$ cat config.mk
export PLATFORM = asap7
export DESIGN_NAME = pipe_ctrl_stage
export DESIGN_NICKNAME = d
export VERILOG_FILES = /design/src/rtl/pipe_ctrl_stage.sv
export SDC_FILE = /design/constraint.sdc
export NUM_CORES = 1
export LEC_CHECK = 0
export BUFFER_PORTS_ARGS = -buffer_cell BUFx4_ASAP7_75t_R
export CAP_MARGIN = 20
export CORE_MARGIN = 1.5
export CORE_UTILIZATION = 40
export CORNER = BC
export DETAILED_ROUTE_END_ITERATION = 16
export GPL_TIMING_DRIVEN = 0
export PLACE_DENSITY = 0.71
export SLEW_MARGIN = 20
export SYNTH_ARGS = -nofsm -noshare
export SYNTH_HDL_FRONTEND = slang
export SYNTH_SLANG_ARGS = --single-unit
$ cat constraint.sdc
# times in ps, capacitances in fF
create_clock -name clk -period 600 [get_ports clk]
set_input_delay 60 -clock clk [delete_from_list [all_inputs] [get_ports clk]]
set_output_delay 60 -clock clk [all_outputs]
set_load 0.5 [all_outputs]
$ cat src/rtl/pipe_ctrl_stage.sv
// Generic pipeline-stage control register: EX/MEM/WB control groups plus a
// data payload, valid/ready handshake, optional skid entry, flush-to-bubble
// and saturating bubble/flush statistics.
//
// state | meaning
// ------+-----------------------------------------------------------
// EMPTY | main entry invalid; outputs present the all-zero bubble
// ONE   | main entry valid and presented downstream
// TWO   | main and skid entries valid; skid drains next (SKID=1 only)
module pipe_ctrl_stage #(
  parameter int EX_W   = 10,
  parameter int MEM_W  = 12,
  parameter int WB_W   = 7,
  parameter int DATA_W = 32,
  parameter int SKID   = 1,
  parameter int CNT_W  = 16
) (
  input  logic              clk,
  input  logic              rst,
  input  logic              clr,
  input  logic              in_valid,
  output logic              in_ready,
  input  logic [EX_W-1:0]   in_ex,
  input  logic [MEM_W-1:0]  in_mem,
  input  logic [WB_W-1:0]   in_wb,
  input  logic [DATA_W-1:0] in_data,
  output logic              out_valid,
  input  logic              out_ready,
  output logic [EX_W-1:0]   out_ex,
  output logic [MEM_W-1:0]  out_mem,
  output logic [WB_W-1:0]   out_wb,
  output logic [DATA_W-1:0] out_data,
  output logic [CNT_W-1:0]  bubble_cnt,
  output logic [CNT_W-1:0]  flush_cnt
);

  // One entry is the four groups packed MSB-first: {ex, mem, wb, data}.
  localparam int ENT_W = EX_W + MEM_W + WB_W + DATA_W;
  localparam logic [CNT_W-1:0] CNT_MAX = '1;

  typedef enum logic [1:0] {
    EMPTY = 2'd0,
    ONE   = 2'd1,
    TWO   = 2'd2
  } occ_t;

  occ_t             state_q, state_d;
  logic [ENT_W-1:0] m_q, m_d;
  logic [ENT_W-1:0] s_q, s_d;
  logic [ENT_W-1:0] in_ent;
  logic [ENT_W-1:0] out_ent;
  logic             accept;
  logic             retire;
  logic [CNT_W-1:0] bubble_q;
  logic [CNT_W-1:0] flush_q;

  assign in_ent    = {in_ex, in_mem, in_wb, in_data};
  assign out_valid = (state_q != EMPTY);
  assign accept    = in_valid & in_ready;
  assign retire    = out_valid & out_ready;

  // With a skid entry, ready depends only on the occupancy register, so the
  // upstream never sees a combinational path from out_ready.
  generate
    if (SKID != 0) begin : g_skid_ready
      assign in_ready = (state_q != TWO);
    end else begin : g_comb_ready
      assign in_ready = !out_valid | out_ready;
    end
  endgenerate

  // Occupancy state and entry storage registers.
  always_ff @(posedge clk or posedge rst) begin
    if (rst) begin
      state_q <= EMPTY;
      m_q     <= '0;
      s_q     <= '0;
    end else begin
      state_q <= state_d;
      m_q     <= m_d;
      s_q     <= s_d;
    end
  end

  // Next occupancy and entry contents; vacated entries are zeroed so the
  // stored word is already the NOP bubble whenever it is not valid.
  always_comb begin
    state_d = state_q;
    m_d     = m_q;
    s_d     = s_q;
    if (clr) begin
      state_d = EMPTY;
      m_d     = '0;
      s_d     = '0;
    end else begin
      case (state_q)
        EMPTY: begin
          if (accept) begin
            state_d = ONE;
            m_d     = in_ent;
          end
        end
        ONE: begin
          if (retire && accept) begin
            m_d = in_ent;
          end else if (retire) begin
            state_d = EMPTY;
            m_d     = '0;
          end else if (accept && (SKID != 0)) begin
            state_d = TWO;
            s_d     = in_ent;
          end
        end
        TWO: begin
          if (retire) begin
            state_d = ONE;
            m_d     = s_q;
            s_d     = '0;
          end
        end
        default: begin
          state_d = EMPTY;
          m_d     = '0;
          s_d     = '0;
        end
      endcase
    end
  end

  // Bubble counter: cycles where downstream was ready but got nothing.
  always_ff @(posedge clk or posedge rst) begin
    if (rst) begin
      bubble_q <= '0;
    end else if (!out_valid && out_ready && (bubble_q != CNT_MAX)) begin
      bubble_q <= bubble_q + 1'b1;
    end
  end

  // Flush counter: only flushes that actually discarded something count.
  always_ff @(posedge clk or posedge rst) begin
    if (rst) begin
      flush_q <= '0;
    end else if (clr && (state_q != EMPTY) && (flush_q != CNT_MAX)) begin
      flush_q <= flush_q + 1'b1;
    end
  end

  assign bubble_cnt = bubble_q;
  assign flush_cnt  = flush_q;

  // The gate keeps the bubble word all-zero even if storage were stale.
  assign out_ent  = out_valid ? m_q : '0;
  assign out_ex   = out_ent[ENT_W-1 -: EX_W];
  assign out_mem  = out_ent[DATA_W+WB_W+MEM_W-1 -: MEM_W];
  assign out_wb   = out_ent[DATA_W+WB_W-1 -: WB_W];
  assign out_data = out_ent[DATA_W-1:0];

endmodule

* Yosys cells after proc, flatten, opt, wreduce, memory -nomap -nowiden
Index checks and enable logic that the tools add are counted.
** Word-level totals
- Flip-flop bits (word level) :: 156
** Operators by class
- Add/sub/neg operators :: 2
- Equality and inequality tests :: 13
- Multiplexer cells :: 18
- Bitwise gates (word level) :: 2
- Reduce and logical (&&, ||, !) cells :: 11
** Operator list (count)
- $mux W61 :: 9
- $pmux W61 S3 :: 2
- $add A16 B1 Y16 const B :: 2
- $ne A16 B16 Y1 const B :: 2
- $ne A3 B3 Y1 const B :: 5
- $mux W2 :: 6
- $ne A4 B4 Y1 const B :: 2
- $pmux W2 S3 :: 1
- $logic_and A1 B1 Y1 :: 5
- $reduce_and A5 Y1 :: 1
- $ne A2 B2 Y1 const B :: 2
- $reduce_and A4 Y1 :: 1
- $reduce_and A3 Y1 :: 1
- $and A1 B1 Y1 :: 2
- $eq A2 B1 Y1 const B :: 1
- $eq A2 B2 Y1 const B :: 1
- $logic_not A2 Y1 :: 1
- $reduce_bool A2 Y1 :: 1
- $logic_not A1 Y1 :: 1

* Longest topological paths before layout
Gate-level depths: netlist of the first run.
- Depth in word-level cells :: 7
- Depth in mapped cells :: 8
- Gate-level depth less buffers :: 5

* Worst setup path after synthesis of the first run
Ideal clock, no wire load.
- Path type :: register to output
- Start point :: register state_q[1]
- End point :: output in_ready
- Data arrival time :: 155.2 ps
- Required time :: 540.0 ps
- Setup slack :: 384.8 ps
- Cell stages (with the launch flop) :: 6
- Path buffers :: 2
- Cells stage by stage :: DFFASRHQNx1 > INVx1 > AND2x2 > BUFx2 > BUFx2 > INVx1
** On the way
- Cells in the longest elaborated chain, start to end :: 1
** Ends and longest elaborated chain
- start, declared :: RTL line 47 : occ_t state_q, state_d;
- start signal, assigned :: RTL line 79 : state_q <= state_d;
- $ne A2 B2 Y1 :: RTL line 66 : assign in_ready = (state_q != TWO);
- end, declared :: RTL line 22 : output logic in_ready,
No other way between the ends.

* Worst setup path after layout of the first run
Same ends and word-level chain as after synthesis.

==> metrics.md, run 1 <==
| Metric | Value |
|---|---|
| Outcome | finished, final reports clean |
| Static leakage | about 70 nW |
| Final min period | 319.3 ps |
| Ant diodes | 0 |
| Final Routed Wirelength | 2744 um |
| Final net count | 1218 |
| Number of global-route vias before repair | 8258 |
| WP data arrival | 259 ps |
| Synth Cell Area | 122.6 sq um |
| Critical Path Start Type | flip-flop |
| First-pass GRT wire length | around 4300 um |
| Rows | 64 |
| Post-detailed-route DRC marker count | 0 |
| Clock Tree Buf Depth | 2 |
| Highest-count cells in the layout ignoring fill and taps | INVx1, BUFx4, DFFASRHQNx1, TIEHIx1 |
| Ports | 161 |
| Hold WS | around 14 ps |
| Vias | 8845 |
| Distinct cells, synth | 32 |
| Final Hold Vio Count | 0 |
| 1st-iter DRT viols | 214 |
| Layout Cells excl Fill | 1292 |
| RSZ-0062 raised after global routing | no |
| Fillers | ~1600 |
| Max Clock Freq | about 3.1 GHz |
| HPWL Detailed | 2061 um |
| Die Width | 20.51 um |
| Worst-path clk slew | 15 ps |
| Clock root cell | BUFx4 |
| Area grow syn2layout | 27.35% |
| Post-DR vias/cell | 6.846 |
| Post CTS Setup Buffer Count | 0 |
| Grt total ovfl | 0 |
| Clk sinks | 156 |
| Syn Area/Cell | 0.1502 sq um |
| Slew headroom | 72.74% |
| Top cell type by total area after synthesis | DFFASRHQNx1 |
| Layout cell share with drive strength beyond 1 | 26.80% |
| Inst Count DP | roughly 1300 |
| VDD IR-drop max | about 2000 uV |
| Util after Layout | 51.79% |
| Worst Clk Skew | 5.323 ps |
| Worst path required time | 540 ps |
| Total GRT Usage | approximately 8.0% |
| Routed wire length per instance | 2.124 um |
| Synth Register Bits | about 160 |
| PostCTS Resize Cnt | 0 |
| PwrDens | around 6700 nW/um^2 |
| Worst-Margin Slew | 87.25 ps |
| Die area | 420.5 sq um |
| Cts bufs inserted | 17 |
| Initial Util | around two fifths |
| Port bufs | ~160 |
| YS warnings | 1 |
| Crit Path Class | reg2out |
| CP max FO | 10 |
| M4 wire length | 274 um |
| # hold bufs at CTS | 0 |
| Routed wl M3 | 1313 um |
| Pins over their slew limit | 0 |
| M2 Wirelength | roughly 1100 um |
| Antenna viol nets, final | 0 |
| Clock insertion delay at the later pin of the skew report | about 64 ps |
| CTS tree | done |
| Ys async rst share | 100.0% |
| Yosys top cell area share | 48.25% |
| Fin Setup TNS | 0 ps |
| Pin count of the biggest net entering global routing | 48 |
| Max_cap viols | 0 |
| Crit end category | output pin |
| Drt pass-1 iters | 4 |
| Synth area leaders | DFFASRHQNx1, AOI22x1, OAI22x1 |
| H-tree depth | 4 |
| Post-synthesis cell count | 816 |
| Die Ht | 20.51 um |
| Worst min-delay path class | in2reg |
| Period utilization | about 53% |
| # setup viols final | 0 |
| Core ar. | between 300 and 400 sq um |
| Routability cong. | 0.5246 |
| Main flop type after synthesis | DFFASRHQNx1 |
| Sequential share of the synthesized area | 48.25% |
cell families (layout without fill, tap and decap cells):
| family | after synthesis | count (layout) | synth area share [%] |
|---|---|---|---|
| AOI/OAI and AO/OA | 207 | 207 | 22.54 |
| xor gates and xnor gates | 20 | 20 | 2.641 |
| DFF | 156 | 156 | 48.25 |
| other | 1 | 156 | 0.03568 |
| buffers and inverters | 236 | 429 | 10.32 |
| and+or+nand+nor | 196 | 196 | 16.21 |
power by group:
group          switching [mW]  total [mW]  internal [mW]
clock network           0.174       0.361          0.188
logic                   0.145       0.299          0.154
registers              0.0543       0.381          0.327
cell usage after synthesis, types with 2 or more instances:
cell type and instances:
OR4x1 8, AOI21x1 4, NAND2x1 8, XNOR2x2 18, AND2x2 7, OAI21x1 65, AND4x1 7, OR2x2 2
AND3x1 6, OA21x2 7, OR4x2 5, OA211x2 2, NOR2x1 68, BUFx2 68, AO21x1 5, OR5x1 68
OR3x1 13, DFFASRHQNx1 156, BUFx3 5, INVx1 161, AOI22x1 61, XNOR2x1 2, OAI22x1 61
sequential cells by signal, summed over array words and instances, names as in the netlist:
| register | cells |
|---|---|
| m_q | 61 |
| flush_cnt | 16 |
| s_q | 61 |
| state_q | 2 |
| bubble_cnt | 16 |
final timing paths:
| kind | startpoint | endpoint | slack (ps) | depth (start not counted) |
|---|---|---|---|---|
| worst max-delay path | state_q[1] | in_ready | 281 | 6 |
| worst min-delay path | in_data[13] | m_q[13] | 14 | 3 |
| max in group asynchronous | rst | flush_cnt[13] | 483 | 4 |
| worst min register to register | s_q[21] | s_q[21] | 38 | 1 |
| worst max register to register | state_q[1] | m_q[52] | 358 | 7 |
| min in group asynchronous | rst | m_q[13] | 17 | 2 |
area by class of cell:
type / count / area, sq um / area share (%)
flip-flops and latches: 156 / 59.14 / 37.89
multi-input cells: 423 / 50.74 / 32.51
repair buffers: 162 / 17.19 / 11.01
inverters: 162 / 7.144 / 4.577
tie cells: 156 / 6.823 / 4.371
plain buffers: 74 / 5.540 / 3.549
well taps: 128 / 3.732 / 2.391
clock buffers: 19 / 3.718 / 2.382
clock inverters: 12 / 2.070 / 1.326
worst max-delay path: stages, from the launching register on:
cell,delay [ps]
DFFASRHQNx1,60
INVx1,25
AND2x2,19
BUFx2,25
BUFx2,35
INVx1,10
BUFx4,20
metrics by stage:
| stage | setup slack [ps] | power [mW] | instance area [sq um] |
|---|---|---|---|
| 2_1_floorplan | 247.4 | 0.5798 | 129.4 |
| 3_3_place_gp | 147.6 | 0.6865 | 149.3 |
| 3_5_place_dp | 347.6 | 0.6892 | 150.3 |
| 4_1_cts | 278.7 | 1.049 | 156.1 |
| 5_1_grt | 270.0 | 1.080 | 156.1 |
| 6_report | 280.7 | 1.042 | 156.1 |
per-layer routing:
metal  GRT usage, %  share of wire [%]
M4            2.983                 10
M3            15.60                 48
M6                0                  0
M5            2.110                3.6
M2            18.68                 39
M7                0                  0
No activity file was read; power rests on OpenSTA's default activity.
==> inputs of run 2 (changes only) <==
- PLACE_DENSITY: 0.71 -> 0.73
- clock period: 600 -> 260 ps (I/O delays scaled with it)
==> run 2 against run 1 <==
  * Flip-flop and latch count is the same
  * Power grew 140%
  * Combinational power grew 150%
  * Worst hold slack lost 9.6 ps
  * Global-route usage grew 0.23 points
  * Via count grew 6.4%
  * Critical path type unchanged
  * Largest power group unchanged
  * Highest routed layer unchanged
==> metrics.md, run 2 (synthesis results as in run 1) <==
| Metric | Value |
|---|---|
| Reg2reg setup slack | between 40 and 50 ps |
| Worst path required time | 234 ps |
| Reg area | 59.14 sq um |
| RSZ-0062 raised after global routing | yes |
| Core ar. | 301.4 sq um |
| Layout cell share with drive strength beyond 1 | 34.00% |
| Clk sinks | ~160 |
| Routability cong. | 0.5265 |
| Area post-placement | 150.0 sq um |
| Max_cap viols | 0 |
| CP max FO | 10 |
| Crit end category | output pin |
| Most common cell after layout, fill and taps aside | BUFx2 |
| VDD IR-drop max | 5001 uV |
| Rows | 64 |
| Pins over their slew limit | 0 |
| Ant diodes | 0 |
| Antenna viol nets, final | 0 |
| CTS tree | done |
| Hold wc startpoint | in_data[21] |
| Pin count of the biggest net entering global routing | 60 |
| Final WS setup | ~7.3 ps |
| Final Hold Vio Count | 0 |
| Die area | 420.5 sq um |
| H-tree depth | 4 |
| Ports | between 150 and 200 |
| WP data arrival | 227 ps |
| Worst-Margin Slew | around 130 ps |
| Die Ht | a little over 20 um |
| Post-DR vias/cell | between 6 and 7 |
| Drt pass-1 iters | 4 |
| Period utilization | 97.21% |
| Max Clock Freq | 3.957 GHz |
| First-pass GRT wire length | roughly 4500 um |
| Clock Tree Buf Depth | 2 |
| Fin Setup TNS | 0 ps |
| Grt total ovfl | 0 |
| Final net count | 1345 |
| Hold Path End | s_q[21] |
| Final Routed Wirelength | 2840 um |
| Worst min-delay path class | in2reg |
| Worst reg2reg path startpoint | state_q[1] |
| Crit Path Class | reg2out |
| Vias | 9411 |
| Reg-to-Reg End | m_q[0] |
| Critical Path Start Type | flip-flop |
| Final min period | between 200 and 300 ps |
| 1st-iter DRT viols | 180 |
| Initial Util | slightly above 40% |
| Number of global-route vias before repair | around 8700 |
| Static leakage | 76.33 nW |
| Inst Count DP | 1260 |
| Cts bufs inserted | 17 |
| Multi-input logic area | 50.74 sq um |
| Highest-count cells in the layout ignoring fill and taps | BUFx2, INVx1, BUFx4 |
| # setup viols final | 0 |
| Final Instance Area | 164.8 sq um |
| Slew headroom | 60.67% |
| Worst Clk Skew | 4.388 ps |
| Outcome | finished, final reports clean |
| Top Registers | m_q (61), s_q (61) |
| Clock insertion delay at the later pin of the skew report | 64 ps |
| Reg2reg path depth | 7 |
| Hold depth | 5 |
| Clock root cell | BUFx4 |
| Total GRT Usage | 8.258% |
| Post-detailed-route DRC marker count | 0 |
| HPWL Detailed | 2029 um |
| Pre-CTS setup slack | 22.08 ps |
| PwrDens | 15110 nW/um^2 |
| Port bufs | 159 |
| Worst-path clk slew | ~13 ps |
| Die Width | 20.51 um |
| Routed wire length per instance | 2.001 um |
| Area grow syn2layout | 34.48% |
| Fillers | 1558 |
| Layout Cells excl Fill | 1419 |
## run 2: metal layers
metal / wire (um) / GRT usage (%) / part of all wire, %
M2: 1099 / 18.84 / 39
M3: 1376 / 16.31 / 48
M4: 263 / 3.217 / 9.3
M5: 100 / 2.091 / 3.5
M6: 0 / 0 / 0
M7: 0 / 0 / 0
## run 2: worst max path at each step
stage | endpoint | slack, ps | start
6_report | out_mem[11] | 7 | state_q[1]
4_1_cts | out_mem[10] | 2 | state_q[1]
3_5_place_dp | m_q[5] | 22 | state_q[1]
2_1_floorplan | m_q[0] | 52 | state_q[1]
5_1_grt | out_mem[11] | -3 | state_q[1]
3_3_place_gp | m_q[57] | 25 | state_q[1]
## run 2: critical path, stage by stage, from the launching register on
cell and delay (ps):
DFFASRHQNx1 43, BUFx3 20, AND2x2 16, BUFx3 23
BUFx3 29, NOR2x1 11, BUFx4 20
## run 2: final cells by class
| class | count | area share (%) |
|---|---|---|
| Buffer | 74 | 3.494 |
| Clock buffer | 24 | 2.830 |
| Clock inverter | 7 | 0.3715 |
| Inverter | 162 | 4.343 |
| Multi-Input combinational cell | 423 | 30.78 |
| Sequential cell | 156 | 35.87 |
| Tap cell | 128 | 2.264 |
| Tie cell | 156 | 4.139 |
| Timing Repair Buffer | 289 | 15.90 |
## run 2: power breakdown
group	internal, mW	switching (mW)
sequential	0.756	0.124
combinational	0.388	0.347
clock	0.512	0.362
total	1.66	0.834
## run 2: per-stage QoR
stage	util (%)	total power, mW	hold WS [ps]
final	54.69	2.490	4.472
after global placement	49.55	1.580	37.62
after global routing	54.69	2.573	1.076
after detailed placement	49.77	1.587	37.99
after CTS	54.63	2.506	0.03821
after floorplan	-	1.335	27.02
## run 2: repair_timing
| action | in CTS | in global routing |
|---|---|---|
| gates resized for setup | 7 | 4 |
| hold endpoints to repair | 177 | 1 |
| setup buffers | 1 | 0 |
| hold buffers | 126 | 1 |
| cloned | 0 | 0 |
| endpoints found under the setup margin | 61 | 51 |
==> inputs of run 3 (changes only) <==
--- a/config.mk
+++ b/config.mk
@@ -15,2 +15,3 @@
 export PLACE_DENSITY = 0.73
+export RECOVER_POWER = 25
 export SLEW_MARGIN = 20
--- a/constraint.sdc
+++ b/constraint.sdc
@@ -4,2 +4,2 @@
 set_output_delay 26 -clock clk [all_outputs]
-set_load 0.5 [all_outputs]
+set_load 10 [all_outputs]
==> run 3 against run 2 <==
  * The flow now finishes with violations (capacitance limit, slew limit)
  * Flip-flop and latch count is the same
  * Worst hold slack gained 0.37 ps
  * Global-route usage is essentially flat
  * Power grew 11%
  * Combinational power grew 37%
  * Non-clock buffer count shrank 3
  * Highest routed layer unchanged
  * Cell area shrank 0.28%
  * Count of clock-buffer cells in the layout is the same
  * Core utilization shrank 0.15 points
  * Clock power is essentially flat
  * First-iteration DRC count grew 12%
==> metrics.md, run 3 (synthesis results as in run 1) <==
| Metric | Value |
|---|---|
| Worst-Margin Slew | around 340 ps |
| # setup viols final | 0 |
| Layout cell share with drive strength beyond 1 | 33.77% |
| Net Sw Frac | about two fifths |
| Clk sinks | 156 |
| Area post-placement | 150.0 sq um |
| Reg-to-Reg End | m_q[59] |
| CP max stage cell | DFFASRHQNx1 |
| Die area | approximately 420 sq um |
| Period utilization | between 90% and 100% |
| Final Routed Wirelength | ~2800 um |
| Worst-path clk slew | 14 ps |
| Max_cap viols | 1 |
| Outcome | finished, violations left |
| RSZ-0062 raised after global routing | no |
| Core ar. | 301.4 sq um |
| Clk pwr share | 31.5% |
| Hold wc startpoint | in_ex[3] |
| CTS tree | done |
| Highest-count cells in the layout ignoring fill and taps | BUFx2, INVx1, BUFx4 |
| Clock insertion delay at the later pin of the skew report | 64 ps |
| Number of global-route vias before repair | 8727 |
| Pre-CTS setup slack | 22.08 ps |
| Routed wire length per instance | around 2 um |
| Slew headroom | -5.559% |
| Critical Path Start Type | flip-flop |
| Ant diodes | 0 |
| Reg2reg setup slack | 41 ps |
| Final min period | approximately 240 ps |
| Failing checks | capacitance limit, slew limit |
| Util after Layout | 54.54% |
| Total net switching power | 1.105 mW |
| CP max FO | 10 |
| Ports | 161 |
| Worst min-delay path class | in2reg |
| Hold Path End | s_q[54] |
| Die Width | 20.51 um |
| Sequential share of power | 31.8% |
| Max Clock Freq | 4.116 GHz |
| Total GRT Usage | 8.246% |
| Pin count of the biggest net entering global routing | 60 |
| Port bufs | between 150 and 200 |
| VDD IR-drop max | between 5000 and 6000 uV |
| Static leakage | 75.98 nW |
| Rows | 64 |
| Worst path bufs/invs | 3 |
| Area grow syn2layout | 34.10% |
| Crit end category | output pin |
| Post-DR vias/cell | 6.674 |
| Clock Tree Buf Depth | 2 |
| Top delay family on crit path | buffers and inverters |
| Crit Path Class | reg2out |
| Clock root cell | BUFx4 |
| PwrDens | 16840 nW/um^2 |
| Die Ht | slightly above 20 um |
| Top Registers | m_q (61), s_q (61) |
| Hold depth | 5 |
| Worst reg2reg path startpoint | state_q[1] |
| 1st-iter DRT viols | ~200 |
| Pins over their slew limit | 56 |
| Grt total ovfl | 0 |
| Worst Clk Skew | 4.130 ps |
| Final Hold Vio Count | 0 |
| Worst path required time | ~230 ps |
| Drt pass-1 iters | 4 |
| H-tree depth | 4 |
| Part of the power in combinational logic | 36.6% |
| Final WS setup | between 15 and 20 ps |
| Antenna viol nets, final | 0 |
| First-pass GRT wire length | 4452 um |
| HPWL Detailed | 2029 um |
| Worst path cell trace | BUFx3 > AND2x4 > BUFx6f > NOR2x1 > BUFx4 |
| Initial Util | 40.67% |
| Routability cong. | approximately 0.53 |
| Vias | 9451 |
| Final net count | roughly 1300 |
| Internal power | 1.662 mW |
| Most common cell after layout, fill and taps aside | BUFx2 |
| WP data arrival | 217 ps |
| Hold WS | 4.837 ps |
| Final Instance Area | around 160 sq um |
| Reg2reg path depth | 7 |
| Cts bufs inserted | 17 |
| Post-detailed-route DRC marker count | 0 |
| Worst stage delay on the critical path | 43 ps |
run 3: cell count changes in the layout (fill, tap and decap cells not counted), sizes merged:
cell,delta
BUF,-3
run 3: what timing repair did:
item | CTS | global route
setup endpoints to repair | 61 | 61
hold endpoints to repair | 177 | 1
gates cloned | 0 | 0
resized for setup | 4 | 15
hold buffers | 126 | 1
setup buffers | 1 | 0
run 3: worst reg2reg max path, stage delays in order, from the launching register on:
cell,delay [ps]
DFFASRHQNx1,43
INVx1,16
BUFx2,31
AOI21x1,15
BUFx2,25
BUFx2,38
AOI22x1,20
OAI22x1,13
run 3: power by group through the flow:
stage / Combinational (mW) / Sequential [mW] / Clock (mW)
6_report: 1.01 / 0.881 / 0.873
5_1_grt: 1.05 / 0.889 / 0.911
4_1_cts: 1.02 / 0.881 / 0.886
3_5_place_dp: 0.972 / 0.895 / 0
3_3_place_gp: 0.964 / 0.895 / 0
2_1_floorplan: 0.732 / 0.879 / 0
run 3: worst max path at each step:
stage	from	end	slack (ps)	cells past startpoint
5_1_grt	state_q[1]	out_data[17]	6	5
4_1_cts	state_q[1]	out_data[20]	-9	6
6_report	state_q[1]	out_mem[10]	17	5
3_3_place_gp	state_q[1]	m_q[57]	25	7
3_5_place_dp	state_q[1]	m_q[5]	22	7
2_1_floorplan	state_q[1]	flush_cnt[1]	49	7
run 3: final cells by class:
type	instances	area (sq um)
Buffer	71	5.745
Clock buffer	24	4.666
Clock inverter	7	0.6124
Fill cell	1572	137.0
Inverter	162	7.115
Multi-Input combinational cell	423	50.80
Sequential cell	156	59.14
Tap cell	128	3.732
Tie cell	156	6.823
Timing Repair Buffer	289	25.75
run 3: metrics by stage:
step / cells / TNS (ps) / total power [mW]
floorplan: 971 / 0 / 1.611
global placement: 1258 / 0 / 1.859
detailed placement: 1260 / 0 / 1.866
CTS: 1417 / -248.5 / 2.785
global route: 1416 / 0 / 2.852
finish: 1416 / 0 / 2.768
run 3: layer usage:
metal	GRT usage (%)	wire length (um)	up-vias	share of wire, %
M5	2.072	100	0	3.5
M1	-	-	3583	-
M7	0	0	-	0
M3	16.29	1374	533	48
M4	3.217	277	98	9.8
M2	18.81	1085	5237	38
M6	0	0	0	0
